$ cat src/rtl/core_bus_scheduler_pkg.sv
// core_bus_pkg: opcodes, FSM states, address field bounds and error word for the core bus scheduler
package core_bus_pkg;
  localparam logic [7:0] OP_NOP = 8'h00;
  localparam logic [7:0] OP_STREAM_SEL = 8'h03;
  localparam int CORE_ID_HI = 23;
  localparam int CORE_ID_LO = 16;
  localparam int LOCAL_HI = 15;
  localparam logic [31:0] ERR_WORD = 32'hFFFF_FFFF;
  typedef enum logic [1:0] {IDLE, ISSUE, RESPOND} state_t;
endpackage

$ cat src/rtl/core_bus_scheduler_if.sv
// core_bus_scheduler_if: command, response and per-core bus signals of the scheduler
interface core_bus_scheduler_if #(parameter int NUM_CORES = 4);
  logic cmd_valid_i;
  logic cmd_ready_o;
  logic [7:0] instruction_i;
  logic [23:0] address_i;
  logic [31:0] value_i;
  logic [31:0] result_o;
  logic result_valid_o;
  logic error_o;
  logic [NUM_CORES-1:0] core_req_o;
  logic [7:0] core_instruction_o;
  logic [15:0] core_address_o;
  logic [31:0] core_value_o;
  logic [NUM_CORES-1:0] core_ack_i;
  logic [NUM_CORES*32-1:0] core_result_i;
  logic [NUM_CORES*32-1:0] core_stream_i;
  logic [31:0] stream_o;
  modport slave (
    input cmd_valid_i, instruction_i, address_i, value_i, core_ack_i, core_result_i, core_stream_i,
    output cmd_ready_o, result_o, result_valid_o, error_o, core_req_o, core_instruction_o,
    core_address_o, core_value_o, stream_o
  );
  modport master (
    output cmd_valid_i, instruction_i, address_i, value_i, core_ack_i, core_result_i, core_stream_i,
    input cmd_ready_o, result_o, result_valid_o, error_o, core_req_o, core_instruction_o,
    core_address_o, core_value_o, stream_o
  );
endinterface

$ cat src/rtl/core_bus_scheduler.sv
// core_bus_scheduler: routes one command at a time to an addressed core and returns its result
module core_bus_scheduler
  import core_bus_pkg::*;
#(
  parameter int NUM_CORES = 4,
  parameter int TIMEOUT_CYCLES = 255
) (
  input logic clk_i,
  input logic rst_i,
  core_bus_scheduler_if.slave bus
);
  localparam int CW = $clog2(TIMEOUT_CYCLES + 1);
  localparam logic [7:0] NC = 8'(NUM_CORES);
  state_t state, state_n;
  logic [NUM_CORES-1:0] req, hot;
  logic [CW-1:0] cnt;
  logic [3:0] sel;
  logic [31:0] resp, ack_word, stream_d;
  logic [7:0] id;
  logic err_pend, accept, hit, expire, is_nop, is_sel, core_op;
  assign id = bus.address_i[CORE_ID_HI:CORE_ID_LO];
  assign bus.cmd_ready_o = state == IDLE;
  assign bus.core_req_o = req;
  assign accept = bus.cmd_valid_i && bus.cmd_ready_o;
  assign is_nop = bus.instruction_i == OP_NOP;
  assign is_sel = bus.instruction_i == OP_STREAM_SEL;
  assign core_op = !is_nop && !is_sel && id < NC;
  assign hot = NUM_CORES'(1) << id;
  // req is one-hot on the addressed core, so masking acks with it ignores every other core
  assign hit = |(bus.core_ack_i & req);
  assign expire = cnt == CW'(TIMEOUT_CYCLES - 1);
  always_comb begin
    ack_word = '0;
    stream_d = '0;
    for (int k = 0; k < NUM_CORES; k++) begin
      ack_word = ack_word | (req[k] ? bus.core_result_i[32*k +: 32] : 32'h0);
      stream_d = (sel == 4'(k)) ? bus.core_stream_i[32*k +: 32] : stream_d;
    end
  end
  always_comb begin
    state_n = state == IDLE ? (accept ? (core_op ? ISSUE : RESPOND) : IDLE)
            : state == ISSUE ? ((hit || expire) ? RESPOND : ISSUE)
            : IDLE;
  end
  always_ff @(posedge clk_i) begin
    state <= rst_i ? IDLE : state_n;
  end
  always_ff @(posedge clk_i) begin
    if (rst_i) begin
      req <= '0;
      cnt <= '0;
      sel <= '0;
      resp <= '0;
      err_pend <= 1'b0;
      bus.result_o <= '0;
      bus.result_valid_o <= 1'b0;
      bus.error_o <= 1'b0;
      bus.core_instruction_o <= '0;
      bus.core_address_o <= '0;
      bus.core_value_o <= '0;
      bus.stream_o <= '0;
    end else begin
      bus.result_valid_o <= state == RESPOND;
      bus.error_o <= state == RESPOND && err_pend;
      bus.stream_o <= stream_d;
      if (state == RESPOND) bus.result_o <= resp;
      if (accept) begin
        bus.core_instruction_o <= bus.instruction_i;
        bus.core_address_o <= bus.address_i[LOCAL_HI:0];
        bus.core_value_o <= bus.value_i;
        req <= core_op ? hot : '0;
        cnt <= '0;
        err_pend <= !is_nop && !is_sel && !core_op;
        resp <= is_sel ? bus.value_i : (is_nop ? 32'h0 : ERR_WORD);
        if (is_sel) sel <= bus.value_i[3:0];
      end
      // an ack on the expiry edge takes priority over the timeout
      if (state == ISSUE) begin
        if (hit) begin
          resp <= ack_word;
          req <= '0;
        end else if (expire) begin
          resp <= ERR_WORD;
          err_pend <= 1'b1;
          req <= '0;
        end else begin
          cnt <= cnt + 1'b1;
        end
      end
    end
  end
endmodule

$ cat src/flat_wrapper.sv
// flat-port wrapper written by rule: the top's interface ports become plain ports
module core_bus_scheduler_flat import core_bus_pkg::*;
#(
  parameter int NUM_CORES = 4,
  parameter int TIMEOUT_CYCLES = 255
)
  (clk_i, rst_i, bus_cmd_valid_i, bus_instruction_i, bus_address_i, bus_value_i, bus_core_ack_i, bus_core_result_i, bus_core_stream_i, bus_cmd_ready_o, bus_result_o, bus_result_valid_o, bus_error_o, bus_core_req_o, bus_core_instruction_o, bus_core_address_o, bus_core_value_o, bus_stream_o);
  core_bus_scheduler_if #(.NUM_CORES(NUM_CORES)) bus_i ();
  input logic clk_i;
  input logic rst_i;
  input wire logic [$bits(bus_i.cmd_valid_i)-1:0] bus_cmd_valid_i;
  input wire logic [$bits(bus_i.instruction_i)-1:0] bus_instruction_i;
  input wire logic [$bits(bus_i.address_i)-1:0] bus_address_i;
  input wire logic [$bits(bus_i.value_i)-1:0] bus_value_i;
  input wire logic [$bits(bus_i.core_ack_i)-1:0] bus_core_ack_i;
  input wire logic [$bits(bus_i.core_result_i)-1:0] bus_core_result_i;
  input wire logic [$bits(bus_i.core_stream_i)-1:0] bus_core_stream_i;
  output wire logic [$bits(bus_i.cmd_ready_o)-1:0] bus_cmd_ready_o;
  output wire logic [$bits(bus_i.result_o)-1:0] bus_result_o;
  output wire logic [$bits(bus_i.result_valid_o)-1:0] bus_result_valid_o;
  output wire logic [$bits(bus_i.error_o)-1:0] bus_error_o;
  output wire logic [$bits(bus_i.core_req_o)-1:0] bus_core_req_o;
  output wire logic [$bits(bus_i.core_instruction_o)-1:0] bus_core_instruction_o;
  output wire logic [$bits(bus_i.core_address_o)-1:0] bus_core_address_o;
  output wire logic [$bits(bus_i.core_value_o)-1:0] bus_core_value_o;
  output wire logic [$bits(bus_i.stream_o)-1:0] bus_stream_o;
  assign bus_i.cmd_valid_i = bus_cmd_valid_i;
  assign bus_i.instruction_i = bus_instruction_i;
  assign bus_i.address_i = bus_address_i;
  assign bus_i.value_i = bus_value_i;
  assign bus_i.core_ack_i = bus_core_ack_i;
  assign bus_i.core_result_i = bus_core_result_i;
  assign bus_i.core_stream_i = bus_core_stream_i;
  assign bus_cmd_ready_o = bus_i.cmd_ready_o;
  assign bus_result_o = bus_i.result_o;
  assign bus_result_valid_o = bus_i.result_valid_o;
  assign bus_error_o = bus_i.error_o;
  assign bus_core_req_o = bus_i.core_req_o;
  assign bus_core_instruction_o = bus_i.core_instruction_o;
  assign bus_core_address_o = bus_i.core_address_o;
  assign bus_core_value_o = bus_i.core_value_o;
  assign bus_stream_o = bus_i.stream_o;
  core_bus_scheduler #(.NUM_CORES(NUM_CORES), .TIMEOUT_CYCLES(TIMEOUT_CYCLES)) u_core (.clk_i(clk_i), .rst_i(rst_i), .bus(bus_i));
endmodule
$ cat config.mk
export PLATFORM = asap7
export DESIGN_NAME = core_bus_scheduler_flat
export DESIGN_NICKNAME = d
export VERILOG_FILES = /design/src/rtl/core_bus_scheduler_pkg.sv /design/src/rtl/core_bus_scheduler_if.sv /design/src/rtl/core_bus_scheduler.sv /design/src/flat_wrapper.sv
export SDC_FILE = /design/constraint.sdc
export NUM_CORES = 1
export LEC_CHECK = 0
export BUFFER_PORTS_ARGS = -buffer_cell BUFx2_ASAP7_75t_R
export CAP_MARGIN = 20
export CORE_MARGIN = 0.75
export CORE_UTILIZATION = 53
export CORNER = TC
export CTS_CLUSTER_DIAMETER = 8
export DETAILED_ROUTE_END_ITERATION = 8
export HOLD_SLACK_MARGIN = 6.0
export PLACE_DENSITY = 0.91
export RECOVER_POWER = 50
export SKIP_CTS_REPAIR_TIMING = 1
export SYNTH_ARGS = -nofsm -noshare
export SYNTH_HDL_FRONTEND = slang
export SYNTH_SLANG_ARGS = --single-unit
export TNS_END_PERCENT = 20
$ cat constraint.sdc
# times in ps, capacitances in fF
create_clock -name clk_i -period 710 [get_ports clk_i]
set_input_delay 106.5 -clock clk_i [delete_from_list [all_inputs] [get_ports clk_i]]
set_output_delay 106.5 -clock clk_i [all_outputs]
set_load 2 [all_outputs]
Yosys cells after proc, flatten, opt, wreduce, memory -nomap -nowiden
Index checks and enable logic that the tools add are counted.

storage, ports and cells
  flip-flop bits (word level) = 173
  latch bits = 0
  bits in writable memories = 0
  ROM bits = 0
  input port bits = 327
  output and inout port bits = 127
  logic and storage cells = 73
  memories kept = 0

operators by class
  add/sub/neg operators = 1
  multipliers = 0
  div/mod/pow operators = 0
  order comparisons = 1
  equality and inequality tests = 7
  shift operators = 1
  mux-type cells = 32
  bitwise operators = 4
  reductions and logical operators = 14

operator list
  kind                                                        number
  two-way mux 32 bit                                          14
  OR 32 bit                                                   3
  two-way mux 8 bit                                           4
  two-way mux 4 bit                                           5
  two-way mux 2 bit                                           5
  adder 8 x 1 -> 8 bit, second input constant                 1
  equality test 4 x 2 -> 1 bit, second input constant         2
  equality test 8 x 2 -> 1 bit, second input constant         1
  equality test 8 bit, second input constant                  1
  logical NOT 8 bit                                           1
  less-than comparator 8 x 3 -> 1 bit, second input constant  1
  left shift 1 x 8 -> 4 bit, first input constant             1
  logical AND 1 bit                                           5
  AND 4 bit                                                   1
  equality test 4 x 1 -> 1 bit, second input constant         1
  logical NOT 4 bit                                           1
  two-way mux 1 bit                                           4
  OR reduction 4 bit                                          1
  logical NOT 1 bit                                           3
  equality test 2 x 1 -> 1 bit, second input constant         1
  equality test 2 bit, second input constant                  1
  logical NOT 2 bit                                           1
  AND reduction 2 bit                                         1
  logical OR 1 bit                                            1

Depth between registers and ports, before layout
Gate-level depths: netlist (run 1).

  depth after elaboration = 10
  depth in mapped cells = 7

Worst setup path after synthesis (run 1)
No wires, ideal clock.

  path kind = input port to flip-flop
  start point = input port bus_instruction_i[4]
  end point = register u_core.sel[3]
  arrival = 287.8 ps
  required time = 689.9 ps
  slack = 402.1 ps
  cell stages on the path = 6
  buffers on the path = 1
  cell sequence = OR4x1 -> OR3x1 -> OR3x1 -> BUFx2 -> NAND2x1 -> OA211x2

on the way
  longest elaborated chain between the ends = 2

RTL lines
  element                               line                      RTL
  start: declaration                    flat_wrapper.sv:12        input wire logic [$bits(bus_i.instruction_i)-1:0] bus_instruction_i;
  equality test 8 x 2 -> 1 bit          core_bus_scheduler.sv:26  assign is_sel = bus.instruction_i == OP_STREAM_SEL;
  AND reduction 2 bit (no source line)  --
  end signal: assignment                core_bus_scheduler.sv:75  if (is_sel) sel <= bus.value_i[3:0];
  end: declaration                      core_bus_scheduler.sv:17  logic [3:0] sel;

Every way passes these cells.
A chain may end at the register's enable or synchronous reset.

Worst setup path in the final report (run 1)
  start point = input port rst_i
  end point = register, netlist name u_core.bus.stream_o[2]

RTL lines
  element             line                RTL
  start: declaration  flat_wrapper.sv:10  input logic rst_i;

No word-level cell between the ends.

==> summary.txt, run 1 <==
Global route
  • Largest net degree at the start of global routing: about 110
  • GR Util All Layers: between 10 and 15%
  • Vias in the first global route: approximately 11000
  • Global-route wire length before repair: roughly 5.3 mm
  • Overflow after GRT: 0

Clock network
  • TritonCTS clock tree: built
  • Clock root buffer: BUFx4
  • Inserted Clock Buffers: 17
  • H-tree depth: 4
  • Clock transition at the registers of the reported paths: roughly 20 ps
  • Clock buffer depth: 2
  • Sink Count: roughly 170
  • Clk Latency, worst-skew pair: around 85 ps

STA
  • Worst Max-Slew Pin Slew: roughly 640 ps
  • Max Freq: roughly 2.0 GHz
  • Clk_skew: 5.53 ps
  • Final Hold Viols: 0
  • RSZ-0062 raised after global routing: no
  • Fin crit period: 500 ps
  • Slew Limit Fails: about 110
  • Final Setup Violations: 0
  • Setup TNS: 0 ps
  • Tcrit/Tclk final: between 70 and 80%
  • Max_slew headroom: -100%
  • Final setup margin: ~210 ps

Cells and area
  • Non-filler instance count after layout: 1501
  • Fill cell count: between 1000 and 1500
  • Final Cell Area: roughly 170 sq um
  • Ant diodes: 0
  • Fraction of layout cells with a size suffix above 1: between 40% and 50%
  • Nets: 1702
  • Area grow syn2layout: 28.7%

Worst setup path
  • FF-to-FF path depth: 5
  • Critical path type: primary input to flip-flop
  • Type of element capturing the critical path: flip-flop
  • Startpoint Class: primary input
  • Required time at the worst-slack endpoint: between 700 and 800 ps
  • Worst Setup SP: rst_i
  • Start of the worst register-to-register path: u_core.state[1]$_SDFF_PP0_
  • CP arrival: approximately 560 ps
  • Worst Path Max Fanout: 110

Placement
  • Number of instances in the placed design: between 1000 and 1500
  • Port Buffers: approximately 450
  • Area post-placement: approximately 160 sq um
  • DPL Wire Length: ~2.7 mm
  • Place WS: around 320 ps
  • GPL Wtd Cong: slightly below 0.6

Power
  • Leakage: approximately 140 nW
  • Final Power: about 740 uW
  • PD cells: 4450 nW/um^2
  • Peak supply drop: around 0.0022 V

Floorplanning
  • Die Y: around 17 um
  • Die X: 17.1 um
  • Initial core utilization: 53.6%
  • Die area: a little under 300 sq um
  • Core box area: 239 sq um
  • Row Count: between 50 and 60
  • Num ports: 454

Yosys
  • Avg Inst Size Synth: 0.130 sq um
  • Syn. warnings: 1
  • Synth top area share: between 30% and 40%
  • Netlist cell types: 29
  • Synth top area cells: DFFHQNx1, AO22x1, OA211x2
  • Yosys top cell by area: DFFHQNx1
  • Register area share after synthesis: 39.3%
  • Synth Instances: between 900 and 1000
  • Top_reg_cell synth: DFFHQNx1
  • Syn Nets: approximately 1300
  • Netlist Area Pre-Place: around 130 sq um
  • Most instantiated cells after synthesis: DFFHQNx1, INVx1, AO22x1, OA211x2, BUFx2
  • Number of synthesized register bits: between 150 and 200
  • Ys async rst share: 0%
  • Top-count cell post-synth: DFFHQNx1

Detailed routing
  • Final WL: ~3.6 mm
  • Post-detailed-route via-to-cell ratio: 7.60
  • Final ANT Viol Nets: 0
  • M2 WL: about 1.1 mm
  • M4 Wirelength: 634 um
  • Routed vias: 11407
  • Initial DRC Count: around 370
  • Routed wl M3: 1.63 mm
  • DRC violations left: 0
  • Routed len/inst: 2.37 um
  • Drt pass-1 iters: 4

Status
  • Failing checks: capacitance limit, slew limit
  • Status: finished, violations left

Worst hold path
  • Hold_sp: bus_address_i[9]
  • Worst Hold Class: primary input to flip-flop
  • Hold path depth: 2

Flow run
  • # Max-Cap Violations: 1
==> layout by cell type (no fill, tap or decap), drive strengths merged <==
master   instances
OR3              8
AND3            35
NOR2             6
CKINVDC          2
DFFHQN         173
AO32             6
AO21            38
AND4             6
NAND2           39
OR5              3
AOI21            4
OAI21           38
OR4              3
XOR2             1
OR2             59
AO22            98
AO221           32
NAND3            1
AOI22            2
AOI221          32
NOR3             1
OA222            1
OA211           94
OA31             1
OA21            32
AO31             1
AND2            11
INV            176
BUF            484
==> report_power, final <==
part	leakage (nW)	switching, mW	internal, mW
combinational	93.7	0.0590	0.0740
clock	9.27	0.122	0.165
sequential	39.1	0.00762	0.308
==> routing by layer <==
| layer | share of wire (%) | global-route usage (%) | up-vias |
|---|---|---|---|
| M1 | - | - | 4275 |
| M2 | 32 | 30.9 | 5818 |
| M3 | 46 | 27.9 | 1111 |
| M4 | 18 | 7.06 | 203 |
| M5 | 4.4 | 3.88 | 0 |
| M6 | 0 | 0 | 0 |
| M7 | 0 | 0 | - |
==> cells by family after synthesis <==
| logic type | count (synthesis) | share of synthesized area (%) |
|---|---|---|
| buf+inv | 259 | 11.1 |
| xor+xnor | 1 | 0.125 |
| compound gates | 379 | 37.5 |
| flops | 173 | 39.3 |
| simple gates | 172 | 12.0 |
==> final timing paths <==
check	end	slack, ps
hold reg to reg	u_core.cnt[4]$_SDFF_PP0_	58
hold / removal	u_core.bus.core_address_o[9]$_SDFFE_PP0P_	51
setup / recovery	u_core.bus.stream_o[2]$_SDFF_PP0_	210
setup reg to reg	u_core.bus.core_req_o[2]$_SDFF_PP0_	324
==> critical path, cell delays in order <==
cell and delay [ps]:
BUFx2 16, INVx1 260, BUFx2 115, OA21x2 37
==> metrics by stage <==
step / util, % / hold WS, ps
2_1_floorplan: - / 54.3
3_3_place_gp: 66.3 / 56.1
3_5_place_dp: 66.3 / 57.4
4_1_cts: 69.1 / 50.1
5_1_grt: 69.1 / 45.7
6_report: 69.1 / 51.1
==> layout make-up <==
cell class                      count  area [sq um]  area share (%)
Inverter                          169          7.39            4.47
Tap cell                          114          3.32            2.01
Timing Repair Buffer              462          33.8            20.4
Sequential cell                   173          50.4            30.5
Clock inverter                      9          1.40           0.847
Clock buffer                       22          5.23            3.17
Multi-Input combinational cell    552          63.7            38.5
==> sequential cells by signal, indices dropped and copies added, names as in the netlist <==
register and cells:
u_core.bus.core_value_o 32, u_core.resp 32, u_core.bus.error_o 1, u_core.state 2
u_core.bus.core_req_o 4, u_core.err_pend 1, u_core.bus.result_o 32, u_core.sel 4
u_core.cnt 8, u_core.bus.core_address_o 16, u_core.bus.result_valid_o 1, u_core.bus.stream_o 32
u_core.bus.core_instruction_o 8
(Power assumes the default switching activity.)
==> inputs of run 2 (changes only) <==
Settings changed: CORE_UTILIZATION 53 to 44, PLACE_DENSITY 0.91 to 0.81.
Clock period 710 ps to 450 ps, I/O delays scaled along.
==> summary.txt, run 2 (synthesis gave the netlist of run 1 again) <==
Status
  • Status: finished, violations left
  • Failing checks: slew limit

Detailed routing
  • Drt pass-1 iters: 4 (unchanged)
  • Post-detailed-route via-to-cell ratio: 7.34 (-3.4%)
  • Initial DRC Count: 330 (-11%)
  • Final ANT Viol Nets: 0 (unchanged)
  • Routed len/inst: 2.34 um (-1.3%)
  • DRC violations left: 0 (unchanged)
  • Routed vias: 11184 (-2.0%)
  • Final WL: 3.56 mm (+0.14%)

Worst setup path
  • CP arrival: 463 ps (-101 ps)
  • Type of element capturing the critical path: flip-flop
  • Worst Path Max Fanout: 67 (-39%)
  • Critical path type: flip-flop to flip-flop
  • Startpoint Class: flip-flop
  • Required time at the worst-slack endpoint: 525 ps (-249 ps)

Floorplanning
  • Num ports: 454 (unchanged)
  • Core box area: 290 sq um (+21%)
  • Die Y: 18.6 um (+8.9%)
  • Die X: 18.6 um (+8.9%)
  • Initial core utilization: 44.2% (-9.4 points)
  • Die area: 345 sq um (+19%)
  • Row Count: 63 (+11%)

Cells and area
  • Area grow syn2layout: 29.3%
  • Most frequent cells in the layout: BUFx2, DFFHQNx1, INVx1, AO22x1, OA211x2
  • Ant diodes: 0 (unchanged)
  • Most common cell after layout, fill and taps aside: BUFx2
  • Final Cell Area: 166 sq um (+0.45%)
  • Non-filler instance count after layout: 1523 (+1.5%)
  • Fraction of layout cells with a size suffix above 1: 50.3% (+0.36 points)
  • Fill cell count: 1493 (+29%)
  • FF/Latch Area: 50.4 sq um (unchanged)
  • Final design utilization: 57.2% (-12 points)
  • Nets: 1711 (+0.53%)
  • Area of the multi-input gates: 63.7 sq um (unchanged)

Global route
  • Overflow after GRT: 0 (unchanged)
  • M3 GRT Util: 24.0% (-3.9 points)
  • M4 Resource Use GR: 5.93% (-1.1 points)
  • GR Util All Layers: 12.1% (-2.1 points)
  • GRT busiest layer: M2
  • GR Util M2: 25.5% (-5.3 points)
  • Largest net degree at the start of global routing: 68 (-39%)
  • Vias in the first global route: 10501 (-0.038%)
  • Global-route wire length before repair: 5.35 mm (+1.3%)

Clock network
  • TritonCTS clock tree: built
  • Clk Latency, worst-skew pair: 87 ps (about the same)
  • Clock buffer depth: 2 (unchanged)
  • Clock root buffer: BUFx4
  • Inserted Clock Buffers: 17 (unchanged)
  • H-tree depth: 4 (unchanged)
  • Clock transition at the registers of the reported paths: 19 ps (about the same)
  • Sink Count: 173 (unchanged)

STA
  • Clk_skew: 6.56 ps (+1.04 ps)
  • Final Hold Viols: 0 (unchanged)
  • Setup TNS: 0 ps (unchanged)
  • Fin crit period: about 390 ps
  • Worst Max-Slew Pin Slew: 337 ps (-304 ps)
  • RSZ-0062 raised after global routing: no
  • Max_slew headroom: -5.38% (+95 points)
  • Max Freq: 2.58 GHz
  • Slew Limit Fails: 52 (-53%)
  • Tcrit/Tclk final: between 80% and 90%
  • Final Setup Violations: 0 (unchanged)

Power
  • Net Sw Frac: 26.2% (+0.66 points)
  • Logic pwr share: 18.4% (+0.3 points)
  • Sequential power share: 44.5% (+1.6 points)
  • Int Pwr: 826 uW (+51%)
  • Leakage: 143 nW (+0.51%)
  • Clock power frac: 37.1% (-1.9 points)
  • Final Power: 1.12 mW (+52%)
  • Switch Pwr: 294 uW (+56%)
  • Peak supply drop: 0.00384 V (+71%)
  • PD cells: 6750 nW/um^2 (+52%)

Flow run
  • # Max-Cap Violations: 0 (-1)

Placement
  • DPL Wire Length: 2.77 mm (+3.2%)
  • Area post-placement: 160 sq um (+0.94%)
  • Number of instances in the placed design: 1491 (+1.4%)
  • GPL Wtd Cong: 0.649 (+9.9%)
  • Port Buffers: 453 (unchanged)

Worst hold path
  • Worst Hold Class: primary input to flip-flop
## run 2: through the flow
step | hold WS [ps] | setup WS, ps
detailed placement | 57.0 | 109
floorplan | 54.3 | 175
global placement | 56.7 | 113
global route | 6.46 | 48.1
finish | 12.9 | 62.0
CTS | 9.83 | 102
## run 2: area by class of cell
cell class,count,share of cell area [%]
timing repair buffer,471,20.9
clock inverter,10,0.896
multi-input combinational,552,38.4
inverter,169,4.45
clock buffer,22,2.77
sequential,173,30.4
tap,126,2.21
## run 2: metal layers
| layer | wire [um] | part of all wire [%] |
|---|---|---|
| M7 | 0 | 0 |
| M6 | 0 | 0 |
| M5 | 173 | 4.9 |
| M4 | 522 | 15 |
| M3 | 1620 | 46 |
| M2 | 1240 | 35 |
## run 2: final timing paths
| kind | slack, ps | from | cells after the start | endpoint |
|---|---|---|---|---|
| max | 62 | u_core.state[1]$_SDFF_PP0_ | 6 | u_core.sel[3]$_SDFFE_PP0P_ |
| min reg2reg | 57 | u_core.cnt[4]$_SDFF_PP0_ | 1 | u_core.cnt[4]$_SDFF_PP0_ |
| min | 13 | bus_address_i[4] | 2 | u_core.bus.core_address_o[4]$_SDFFE_PP0P_ |
| max reg2reg | 62 | u_core.state[1]$_SDFF_PP0_ | 6 | u_core.sel[3]$_SDFFE_PP0P_ |
## run 2: power by group through the flow
stage	clock network (mW)	registers [mW]	logic, mW
after detailed placement	0	0.514	0.205
final	0.416	0.498	0.206
after floorplan	0	0.513	0.120
after CTS	0.420	0.499	0.206
after global placement	0	0.514	0.203
after global routing	0.435	0.499	0.216
## run 2: worst max-delay path, cell delays in order (launching register included)
cell and delay (ps):
DFFHQNx1 70, AND2x2 36, NAND2x1 24, BUFx2 105
OR3x1 61, NAND2x1 14, OA211x2 37
==> inputs of run 3 (changes only) <==
Settings changed: CELL_PAD_IN_SITES_DETAIL_PLACEMENT set to 1, CELL_PAD_IN_SITES_GLOBAL_PLACEMENT set to 1, CORE_UTILIZATION 44 to 33, TNS_END_PERCENT 20 to 50.
==> summary.txt, run 3 (synthesis gave the netlist of run 1 again) <==
Floorplanning
  • Initial core utilization: 33.5% (-11 points)
  • Core box area: 383 sq um (+32%)
  • Num ports: 454 (unchanged)
  • Row Count: 72 (+14%)
  • Die X: 21.2 um (+14%)
  • Die Y: 21.2 um (+14%)
  • Die area: 450 sq um (+30%)

STA
  • Slew Limit Fails: 0 (-100%)
  • Final Hold Viols: 0 (unchanged)
  • Tcrit/Tclk final: 79.6% (-6.6 points)
  • Final setup margin: 91.9 ps (+29.9 ps)
  • RSZ-0062 raised after global routing: no
  • Setup TNS: 0 ps (unchanged)
  • Clk_skew: 6.39 ps (-0.170 ps)
  • Max Freq: 2.79 GHz (+8.3%)
  • Final Setup Violations: 0 (unchanged)
  • Worst Max-Slew Pin Slew: 206 ps (-131 ps)
  • Fin crit period: 358 ps (-29.9 ps)
  • Max_slew headroom: 35.6% (+41 points)

Worst setup path
  • Slowest CP cell: OR5x1
  • Critical-path cell list: OR4x1 > OR5x1 > AO31x2 > BUFx3 > AOI221x1
  • CP arrival: 427 ps (-36 ps)
  • Reg-to-reg slack, setup: 92 ps (+30 ps)
  • Worst Path Max Fanout: 22 (-67%)
  • Crit path buf inv count: 1 (unchanged)
  • R2R Path End: u_core.resp[17]$_SDFF_PP0_
  • Start of the worst register-to-register path: u_core.cnt[2]$_SDFF_PP0_
  • Slowest stage delay, CP: 76 ps (-29 ps)
  • Type of element capturing the critical path: flip-flop
  • Startpoint Class: flip-flop
  • FF-to-FF path depth: 5 (-1)
  • Required time at the worst-slack endpoint: 519 ps (-6 ps)
  • Critical path type: flip-flop to flip-flop
  • Top Family by Delay on Critical Path: simple AND/OR/NAND/NOR gates

Global route
  • Largest net degree at the start of global routing: 94 (+38%)
  • GR Util M2: 23.3% (-2.2 points)
  • Global-route wire length before repair: 6.04 mm (+13%)
  • Vias in the first global route: 11022 (+5.0%)
  • M4 Resource Use GR: 5.48% (-0.45 points)
  • M3 GRT Util: 19.7% (-4.3 points)
  • GR Util All Layers: 10.6% (-1.5 points)
  • GRT busiest layer: M2
  • Overflow after GRT: 0 (unchanged)

Cells and area
  • Fraction of layout cells with a size suffix above 1: 51.1% (+0.81 points)
  • Ant diodes: 0 (unchanged)
  • Final Cell Area: 168 sq um (+1.4%)
  • Most frequent cells in the layout: BUFx2, DFFHQNx1, INVx1, AO22x1, OA211x2
  • Non-filler instance count after layout: 1562 (+2.6%)
  • Area grow syn2layout: 31.1%
  • Most common cell after layout, fill and taps aside: BUFx2
  • Fill cell count: 2546 (+71%)
  • Nets: 1732 (+1.2%)

Clock network
  • Clock transition at the registers of the reported paths: 19 ps (about the same)
  • H-tree depth: 4 (unchanged)
  • Sink Count: 173 (unchanged)
  • TritonCTS clock tree: built
  • Clock buffer depth: 2 (unchanged)
  • Inserted Clock Buffers: 17 (unchanged)
  • Clock root buffer: BUFx4
  • Clk Latency, worst-skew pair: 90 ps (+3 ps)

Detailed routing
  • Routed vias: 11394 (+1.9%)
  • DRC violations left: 0 (unchanged)
  • Post-detailed-route via-to-cell ratio: 7.29 (-0.67%)
  • Final ANT Viol Nets: 0 (unchanged)
  • Final WL: 4.06 mm (+14%)
  • Drt pass-1 iters: 5 (+1)
  • Initial DRC Count: 308 (-6.7%)
  • Routed len/inst: 2.60 um (+11%)

Placement
  • Number of instances in the placed design: 1508 (+1.1%)
  • GPL Wtd Cong: 0.563 (-13%)
  • Place WS: 105 ps (-4.57 ps)
  • Port Buffers: 453 (unchanged)
  • DPL Wire Length: 3.07 mm (+11%)
  • Area post-placement: 161 sq um (+0.31%)

Power
  • Peak supply drop: 0.00194 V (-49%)
  • Leakage: 145 nW (+1.3%)
  • PD cells: 6710 nW/um^2 (-0.61%)

Worst hold path
  • Hold path depth: 2 (unchanged)
  • Hold_sp: bus_value_i[23]
  • Worst Hold Class: primary input to flip-flop
  • Min-Delay Endpoint: u_core.bus.core_value_o[23]$_SDFFE_PP0P_

Status
  • Status: complete, no violations

Flow run
  • # Max-Cap Violations: 0 (unchanged)
==> run 3: cell count changes in the layout (fill, tap and decap cells not counted), moves of 2 or more <==
cell    previous run  this run
BUFx2            456       477
BUFx3             12        10
BUFx6f             3         6
INVx5              2         5
==> run 3: how the worst max path moves through the flow <==
stage	start	endpoint	slack [ps]	cells after the start
6_report	u_core.cnt[2]$_SDFF_PP0_	u_core.resp[17]$_SDFF_PP0_	92	5
2_1_floorplan	u_core.cnt[2]$_SDFF_PP0_	u_core.resp[3]$_SDFF_PP0_	175	6
4_1_cts	u_core.cnt[2]$_SDFF_PP0_	u_core.resp[17]$_SDFF_PP0_	94	5
3_3_place_gp	u_core.cnt[2]$_SDFF_PP0_	u_core.resp[21]$_SDFF_PP0_	108	5
5_1_grt	u_core.cnt[2]$_SDFF_PP0_	u_core.resp[17]$_SDFF_PP0_	82	5
3_5_place_dp	u_core.cnt[2]$_SDFF_PP0_	u_core.resp[17]$_SDFF_PP0_	105	5
==> run 3: worst register-to-register path: stages, from the launching register on <==
cell and delay [ps]:
DFFHQNx1 72, OR4x1 46, OR5x1 76, AO31x2 64, BUFx3 57, AOI221x1 25
==> run 3: per-layer routing <==
layer	part of all wire (%)	wire length (um)
M3	44	1800
M6	0	0
M7	0	0
M4	13	541
M5	4.6	186
M2	38	1530
==> run 3: final cells by class <==
cell class                      instances  area (sq um)  share of cell area, %
Multi-Input combinational cell        552          63.7                   37.8
Sequential cell                       173          50.4                   30.0
Timing Repair Buffer                  492          36.5                   21.7
Inverter                              169          7.42                   4.41
Clock buffer                           22          4.55                   2.70
Tap cell                              144          4.20                   2.50
Clock inverter                         10          1.53                  0.910
==> run 3: report_power, final <==
group	switching [mW]	leakage, nW	internal, mW
Sequential	0.0117	39.1	0.487
Combinational	0.0951	97.4	0.116
Clock	0.194	8.22	0.225
Total	0.301	145	0.828
==> run 3: per-stage QoR <==
step                hold slack, ps  power, mW  utilization, %
floorplan                     54.3      0.633               -
global placement              56.2      0.719            41.9
detailed placement            58.9      0.722            41.9
CTS                           6.30       1.13            43.5
global route                  6.36       1.16            43.9
finish                        11.9       1.13            43.9
